<file path="src/rtl/dmem_responder.sv">
// Multi-cycle data-memory responder: accepts one load/store, holds it for LATENCY
// cycles, commits on entry to RESP and returns a one-cycle ack with registered load data.
module dmem_responder #(
  parameter int ADDR_W  = 5,
  parameter int DATA_W  = 32,
  parameter int LATENCY = 2
) (
  input  logic              Clock,
  input  logic              Resetn,
  input  logic              req,
  input  logic              wmem,
  input  logic [ADDR_W-1:0] addr,
  input  logic [DATA_W-1:0] wdata,
  output logic [DATA_W-1:0] rdata,
  output logic              ack,
  output logic              mem_stall
);

  localparam int DEPTH = 2 ** ADDR_W;
  localparam int CNT_W = 4;
  localparam logic [CNT_W-1:0] CNT_INIT = (LATENCY >= 2) ? CNT_W'(LATENCY - 2) : '0;

  typedef enum logic [1:0] {
    IDLE,
    WAIT,
    RESP
  } state_t;

  state_t            state;
  logic [CNT_W-1:0]  cnt;
  logic              wmem_q;
  logic [ADDR_W-1:0] addr_q;
  logic [DATA_W-1:0] wdata_q;
  logic [DATA_W-1:0] mem [DEPTH];

  // The pipeline hold must drop in the ack cycle itself so the pipeline advances on that edge.
  assign mem_stall = req & ~ack;

  // NOTE: sequential state uses non-blocking assignments only, so every register
  // in this block samples pre-edge values regardless of statement order.
  always_ff @(posedge Clock or negedge Resetn) begin
    if (!Resetn) begin
      state   <= IDLE;
      cnt     <= '0;
      ack     <= 1'b0;
      rdata   <= '0;
      wmem_q  <= 1'b0;
      addr_q  <= '0;
      wdata_q <= '0;
      // NOTE: the memory is a flop array cleared on reset, which discards any
      // uncommitted store; it therefore cannot map onto a plain RAM macro.
      for (int i = 0; i < DEPTH; i++) begin
        mem[i] <= '0;
      end
    end else begin
      ack <= 1'b0;
      case (state)
        IDLE: begin
          if (req) begin
            wmem_q  <= wmem;
            addr_q  <= addr;
            wdata_q <= wdata;
            if (LATENCY == 1) begin
              // The accept edge is also the commit edge, so use the live request fields.
              state <= RESP;
              ack   <= 1'b1;
              if (wmem) begin
                mem[addr] <= wdata;
              end else begin
                rdata <= mem[addr];
              end
            end else begin
              state <= WAIT;
              cnt   <= CNT_INIT;
            end
          end
        end
        WAIT: begin
          if (cnt == '0) begin
            state <= RESP;
            ack   <= 1'b1;
            if (wmem_q) begin
              mem[addr_q] <= wdata_q;
            end else begin
              rdata <= mem[addr_q];
            end
          end else begin
            cnt <= cnt - 1'b1;
          end
        end
        RESP: begin
          state <= IDLE;
        end
        default: begin
          state <= IDLE;
        end
      endcase
    end
  end

endmodule

</file>
<file path="config.mk">
export PLATFORM = asap7
export DESIGN_NAME = dmem_responder
export DESIGN_NICKNAME = d
export VERILOG_FILES = /design/src/rtl/dmem_responder.sv
export SDC_FILE = /design/constraint.sdc
export NUM_CORES = 1
export LEC_CHECK = 0
export BUFFER_PORTS_ARGS = -buffer_cell BUFx4_ASAP7_75t_R
export CAP_MARGIN = 20
export CORE_UTILIZATION = 35
export CORNER = BC
export CTS_CLUSTER_DIAMETER = 50
export DETAILED_ROUTE_END_ITERATION = 10
export GPL_ROUTABILITY_DRIVEN = 0
export HOLD_SLACK_MARGIN = 8.0
export PLACE_DENSITY = 0.53
export SLEW_MARGIN = 20
export SYNTH_ARGS = -nofsm -noshare
export SYNTH_HDL_FRONTEND = slang
export SYNTH_SLANG_ARGS = --single-unit
</file>
<file path="constraint.sdc">
# times in ps, capacitances in fF
create_clock -name Clock -period 220 [get_ports Clock]
set_input_delay 0 -clock Clock [delete_from_list [all_inputs] [get_ports Clock]]
set_output_delay 0 -clock Clock [all_outputs]
set_load 1 [all_outputs]
</file>
==> metrics.txt, run 1 <==
Avg Inst Size Synth between 0.15 and 0.2 um^2; crit path max fanout 12; synthesis-stage register bit count around 1100; total power 38.5 mW; switching power 14.8 mW; synth-to-layout area growth 21.7%; CTS buffer count 60; antenna-violating nets left 0; DRC 0; share of cells above drive strength 1 37.0%; IO Pins 75; GR peak layer M2; CP endpoint kind flop; pin count of the biggest net entering global routing slightly below 80; power per cell area 36900 nW/um^2; worst skew pair latency around 85 ps; cells after synthesis about 5600; status complete, but fails checks; drt wl/cell approximately 3.6 um; hpwl dp 19300 um; worst r2r src addr_q[1]; Clock Power Share between 15 and 20%; switch share between 30% and 40%; combinational power share between 40% and 50%; failing checks negative setup slack; register area share after synthesis slightly below 50%; Clock Pin Slew Worst Setup and Hold Paths roughly 14 ps; # placed instances roughly 7400; Seq pwr share 34.0%; final hold violations 0; die area 2660 um^2; post-route insts no fill a little under 8000; maximum vdd ir drop 13.3 mV; vias 65400; Max-slew headroom 42.8%; Least-Margin Pin Slew 183 ps; f_max 3.91 GHz; H-Tree Depth 2; DRT Wirelength 28500 um; Setup WS post-layout -35.8 ps; Worst setup startpoint addr_q[1]; clock skew after layout about 14 ps; Internal Power 23.7 mW; Leakage Power 614 nW; grt ovf 0; Detailed Route Iter0 Violations 1452; final core utilization 42.8%; dpl ws -32.1 ps; num rows 183; setup violators final 1054; M4 usage 2.11%; RSZ-0062 raised after global routing yes; Post-Syn Area 859 um^2; most frequent cells in the layout DFFASRHQNx1 (1101), TIEHIx1 (1101), AOI21x1 (921); Async S/R FF share, synth 100%; Final nets 7439; Port Buf Inserts 74; hold_ws 29.0 ps; Vias/cell 8.27; grt M3 use 25.7%; Clock Tree Root BUFx16f; top_reg_cell synth DFFASRHQNx1; crit start category flop; minimum clock period after layout ~260 ps; Core Footprint 2440 um^2; Max-Cap Viols 0; Overall Global Routing Usage between 10 and 15%; clock buffer depth 3; Req. time, crit path 280 ps; synth unique cells 40; antenna cells 0; TritonCTS clock tree done; M2 usage 31.0%; Die Y-Extent 51.5 um; hold crit path type input port to async pin; Tcrit/Tclk final 116%; DR pass1 iterations 7; Initial Utilization 35.1%; Max Slew Vio Count 0; critical path arrival about 320 ps; first-pass GRT wire length 39100 um; clock tree sinks roughly 1100; Die Wd 51.5 um; Crit Path Category flop to flop; Synth Warn # 1; vias in the first global route 54100
[worst max-delay path, stage by stage (launching register included)]
cell and delay, ps:
DFFASRHQNx1 49, BUFx6f 20, INVx6 7, OR3x2 28
BUFx6f 16, OR5x2 47, BUFx6f 20, AND2x2 24
AOI21x1 8
[per-stage QoR]
stage | TNS, ps | cell area, um^2
4_1_cts | -19997 | 1030
2_1_floorplan | 0 | 907
3_5_place_dp | -11282 | 959
3_3_place_gp | -9569 | 959
6_report | -22030 | 1040
5_1_grt | -26875 | 1040
[logic make-up (layout without fill, tap and decap cells)]
family / after synthesis / in the layout / share of synthesized area [%]
AND/OR/NAND/NOR: 1740 / 1740 / 18.9
flip-flops: 1101 / 1101 / 48.6
XOR/XNOR: 1 / 1 / 0.0187
buffers and inverters: 890 / 1614 / 7.19
other: 1 / 1101 / 0.00509
AO/OA/AOI/OAI: 1889 / 1889 / 25.3
[per-layer routing]
metal | vias to the layer above | routed length, um
M1 | 21300 | -
M2 | 39300 | 10900
M3 | 4485 | 14200
M4 | 260 | 2890
M5 | 6 | 482
M6 | 0 | 28
M7 | - | 0
[repair_timing]
| action | CTS | global route |
|---|---|---|
| cloned | 20 | 20 |
| pin swaps | 73 | 51 |
| hold endpoints to repair | 1144 | 0 |
| setup endpoints to repair | 1051 | 1056 |
| setup buffers | 41 | 44 |
| hold buffers | 307 | 0 |
| gates resized for setup | 198 | 153 |
[power groups by stage]
stage,Sequential (mW),Clock (mW),Combinational [mW]
6_report,13.1,7.14,18.3
5_1_grt,13.3,7.39,18.9
4_1_cts,13.1,7.16,17.6
3_5_place_dp,13.2,0,16.8
3_3_place_gp,13.2,0,16.7
2_1_floorplan,12.7,0,13.2
[area by class of cell]
type / count / area [um^2]
Clock buffer: 90 / 30.6
Clock inverter: 20 / 2.61
Fill cell: 11700 / 1400
Inverter: 322 / 14.3
Multi-Input combinational cell: 3630 / 386
Sequential cell: 1101 / 417
Tap cell: 458 / 13.4
Tie cell: 1101 / 48.2
Timing Repair Buffer: 1182 / 133
[synth_stat cells (2+ instances only)]
cell type    count  area, um^2
AO33x2          10        1.46
AO221x1         18        2.62
AND2x2         559        48.9
AO21x1         155        13.6
OR4x1           22        2.25
NAND2x2          4       0.583
BUFx6f          54        7.87
OA21x2         244        24.9
BUFx3          115        10.1
INVx3            2       0.146
OR2x2          149        13.0
AND4x1           5       0.510
NAND2x1        509        44.5
AO32x1          26        3.03
OA211x2        279        32.5
OR5x2            8        1.05
BUFx4f           8       0.933
AND2x4         129        18.8
DFFASRHQNx1   1101         417
NOR2x1          45        3.94
AO22x1          56        7.35
OA31x2          32        7.00
BUFx2          390        28.4
OR5x1           24        2.80
AND3x1         278        24.3
INVx1          319        14.0
AOI21x1        921         107
OAI21x1        147        17.1
AND5x2           2       0.583
[sequential cells by signal, summed over array words and instances, names as in the netlist]
register and count:
cnt 4, state 2, mem 1024, addr_q 5, wdata_q 32, rdata 32
ack 1, wmem_q 1
[final timing paths]
| kind | slack [ps] | cells past startpoint | to |
|---|---|---|---|
| hold reg to reg | 38 | 1 | mem[825] |
| setup reg to reg | -36 | 8 | mem[737] |
| setup / recovery | -36 | 8 | mem[737] |
| min in group Clock | 29 | 10 | wdata_q[12] |
| max in group asynchronous | 79 | 8 | mem[876] |
| hold / removal | 29 | 7 | mem[148] |
No activity file was read; power rests on OpenSTA's default activity.
==> run 2, diff against run 1 <==
ABC_AREA = 1   (was unset)
==> metrics.txt, run 2 <==
status complete, but fails checks (unchanged); failing checks negative setup slack (unchanged); grt ovf 0 (unchanged); CP most frequent cell BUFx6f (unchanged); Hold Startpoint wdata[23]; CTS buffer count 60 (unchanged); crit path max fanout 7 (was 12); Clock Pin Slew Worst Setup and Hold Paths 18 ps (was 14 ps); max reg flops 1024 (unchanged); most common cell after layout, fill and taps aside OAI21x1; biggest registers after layout mem (1024), rdata (32), wdata_q (32) (unchanged); Crit Path Category flop to flop (unchanged); Port Buf Inserts 74 (unchanged); synthesis-stage register bit count 1101 (unchanged); Detailed Route Iter0 Violations 1048 (was 1452); flop2flop setup slack -53 ps (was -36 ps); clock skew after layout 13.3 ps (was 13.9 ps); Avg Inst Size Synth 0.145 um^2 (was 0.153 um^2); reg2reg end mem[206] (was mem[737]); clock tree sinks 1101 (unchanged); hold path cells 9; vias in the first global route 56700 (was 54100); Tcrit/Tclk final 124% (was 116%); power per cell area 34000 nW/um^2 (was 36900 nW/um^2); vias 66500 (was 65400); worst r2r src state[0] (was addr_q[1]); Req. time, crit path 281 ps (was 280 ps); Post-Syn Area 943 um^2 (was 859 um^2); Die Y-Extent 53.9 um (was 51.5 um); Initial Utilization 35.3% (was 35.1%); Overall Global Routing Usage 10.9% (was 12.4%); Max-Cap Viols 0 (unchanged); Vias/cell 7.27 (was 8.27); Least-Margin Pin Slew 200 ps (was 183 ps); clock buffer depth 3 (unchanged); hold endpoint wdata_q[23]; DR pass1 iterations 4 (was 7); DRT Wirelength 27200 um (was 28500 um); minimum clock period after layout 273 ps (was 256 ps); cell with the most instances after synthesis NAND2x1 (was DFFASRHQNx1); RSZ-0062 raised after global routing yes (unchanged); num rows 191 (was 183); top_reg_cell synth DFFASRHQNx1 (unchanged); Crit-path slowest cell DFFASRHQNx1 (unchanged); die area 2900 um^2 (was 2660 um^2); R2R cell count 11 (was 8); synth cell count leaders NAND2x1 (1519), OAI21x1 (1184), DFFASRHQNx1 (1101) (was DFFASRHQNx1 (1101), AOI21x1 (921), AND2x2 (559)); Leakage Power 784 nW (was 614 nW); share of cells above drive strength 1 26.6% (was 37.0%); CP endpoint kind flop (unchanged); antenna-violating nets left 0 (unchanged); DRC 0 (unchanged); Critical Path Max Stage Delay 46 ps (was 49 ps); Most flops, register mem (unchanged); H-Tree Depth 2 (unchanged); synth unique cells 34 (was 40); total power 40.2 mW (was 38.5 mW); Final nets 8566 (was 7439); TritonCTS clock tree done (unchanged); final hold violations 0 (unchanged); Core Footprint 2670 um^2 (was 2440 um^2); setup violators final 1056 (was 1054); hold crit path type input port to flop (was input port to async pin); WP buf/inv 6 (was 4); register area share after synthesis 44.3% (was 48.6%); synth-to-layout area growth 25.5% (was 21.7%); antenna cells 0 (unchanged); drt wl/cell 2.97 um (was 3.60 um); Setup WS post-layout -52.6 ps (was -35.8 ps); leading area contributor after synthesis DFFASRHQNx1 (unchanged); first-pass GRT wire length 38200 um (was 39100 um); maximum vdd ir drop 15.0 mV (was 13.3 mV); f_max 3.67 GHz (was 3.91 GHz); Die Wd 53.9 um (was 51.5 um); Max Slew Vio Count 0 (unchanged); hpwl dp 18300 um (was 19300 um); top cell type's share of synthesized area 44.3% (was 48.6%); pin count of the biggest net entering global routing 61 (was 79); Clock Tree Root BUFx16f (unchanged); cells after synthesis 6521 (was 5622); Max-slew headroom 37.5% (was 42.8%); Synth Warn # 1 (unchanged); crit start category flop (unchanged); Synth area leaders DFFASRHQNx1 (44%), OAI21x1 (15%), NAND2x1 (14%) (was DFFASRHQNx1 (49%), AOI21x1 (13%), AND2x2 (5.7%)); final core utilization 44.3% (was 42.8%); Async S/R FF share, synth 100% (unchanged); IO Pins 75 (unchanged); worst skew pair latency 86 ps (was 85 ps); most frequent cells in the layout OAI21x1 (1184), NAND2x1 (1129), DFFASRHQNx1 (1101), TIEHIx1 (1101), INVx1 (1064) (was DFFASRHQNx1 (1101), TIEHIx1 (1101), AOI21x1 (921)); Cell Chain, Critical Path INVx2, NAND2x2, OR4x1, BUFx6f, BUFx6f, NOR2x2, NAND2x2, BUFx6f, BUFx12f, BUFx6f, OAI21x1 (was BUFx6f, INVx6, OR3x2, BUFx6f, OR5x2, BUFx6f, AND2x2, AOI21x1); CP top delay family buffers and inverters (was simple AND/OR/NAND/NOR gates); critical path arrival 334 ps (was 316 ps)
-- run 2: changes by cell type after synthesis, moves of 128 or more --
cell,change
OA211x2,-278
AND3x1,-269
OA21x2,-206
NAND2x1,+1010
NAND2x2,+342
AOI22x1,+192
AOI21x1,-505
OR2x2,-149
AND2x4,-128
INVx1,+745
AO21x1,-153
OAI21x1,+1037
AND2x2,-554
BUFx2,-134
-- run 2: logic make-up after synthesis --
| family | share of synthesized area [%] |
|---|---|
| AND/OR/NAND/NOR | 20.6 |
| flip-flops | 44.3 |
| XOR/XNOR | 0.0340 |
| AO/OA/AOI/OAI | 23.8 |
| other | 0.00464 |
| buffers and inverters | 11.2 |
-- run 2: worst min-delay path, cell delays in order --
cell,delay [ps]
BUFx2,10
BUFx2,12
BUFx2,12
BUFx4,17
BUFx2,13
BUFx2,13
BUFx2,13
OA21x2,16
BUFx2,12
-- run 2: worst max path at each step --
stage | startpoint | end | slack, ps | cells after the start
floorplan | addr_q[3] | mem[516] | 3 | 9
global placement | state[0] | mem[714] | -36 | 10
detailed placement | state[0] | mem[875] | -35 | 10
CTS | state[0] | mem[142] | -43 | 10
global route | state[0] | mem[206] | -53 | 11
finish | state[0] | mem[206] | -53 | 11
-- run 2: routing by layer --
layer,wire (um),share of wire (%),GRT usage [%],up-vias
M1,-,-,-,23100
M2,10700,39,27.4,39800
M3,13700,50,22.9,3480
M4,2310,8.5,1.63,243
M5,445,1.6,1.30,2
M6,0,0,0,2
M7,1,0.0037,0,-
-- run 2: layout make-up --
cell class	instances	area, um^2
clock buffers	100	33.1
clock inverters	13	1.17
fillers	13000	1490
inverters	1076	47.6
multi-input cells	3831	443
flip-flops and latches	1101	417
well taps	575	16.8
tie cells	1101	48.2
repair buffers	1353	176
repair inverters	1	0.0875
-- run 2: repair_timing --
| item | 4_1_cts | 5_1_grt |
|---|---|---|
| setup buffers | 104 | 96 |
| gates cloned | 65 | 19 |
| endpoints found under the setup margin | 1056 | 1068 |
| pin swaps | 44 | 58 |
| gates resized for setup | 724 | 317 |
| hold buffers | 316 | 0 |
| hold endpoints to repair | 1144 | 0 |
-- run 2: metrics by stage --
| stage | TNS (ps) | hold WS [ps] | cell area, um^2 | setup WS (ps) | cells |
|---|---|---|---|---|---|
| floorplan | 0 | -16.9 | 991 | 3.32 | 7621 |
| global placement | -17707 | 6.91 | 1040 | -36.3 | 8461 |
| detailed placement | -16598 | 7.04 | 1040 | -34.6 | 8461 |
| CTS | -28756 | 8.03 | 1160 | -42.8 | 9056 |
| global route | -39272 | 17.8 | 1180 | -53.0 | 9151 |
| finish | -35368 | 22.5 | 1180 | -52.6 | 9151 |
-- run 2: power by group --
part           internal (mW)  switching [mW]  total (mW)
logic                   7.55            13.8        21.4
registers               10.3            1.14        11.5
clock network           4.50            2.87        7.37
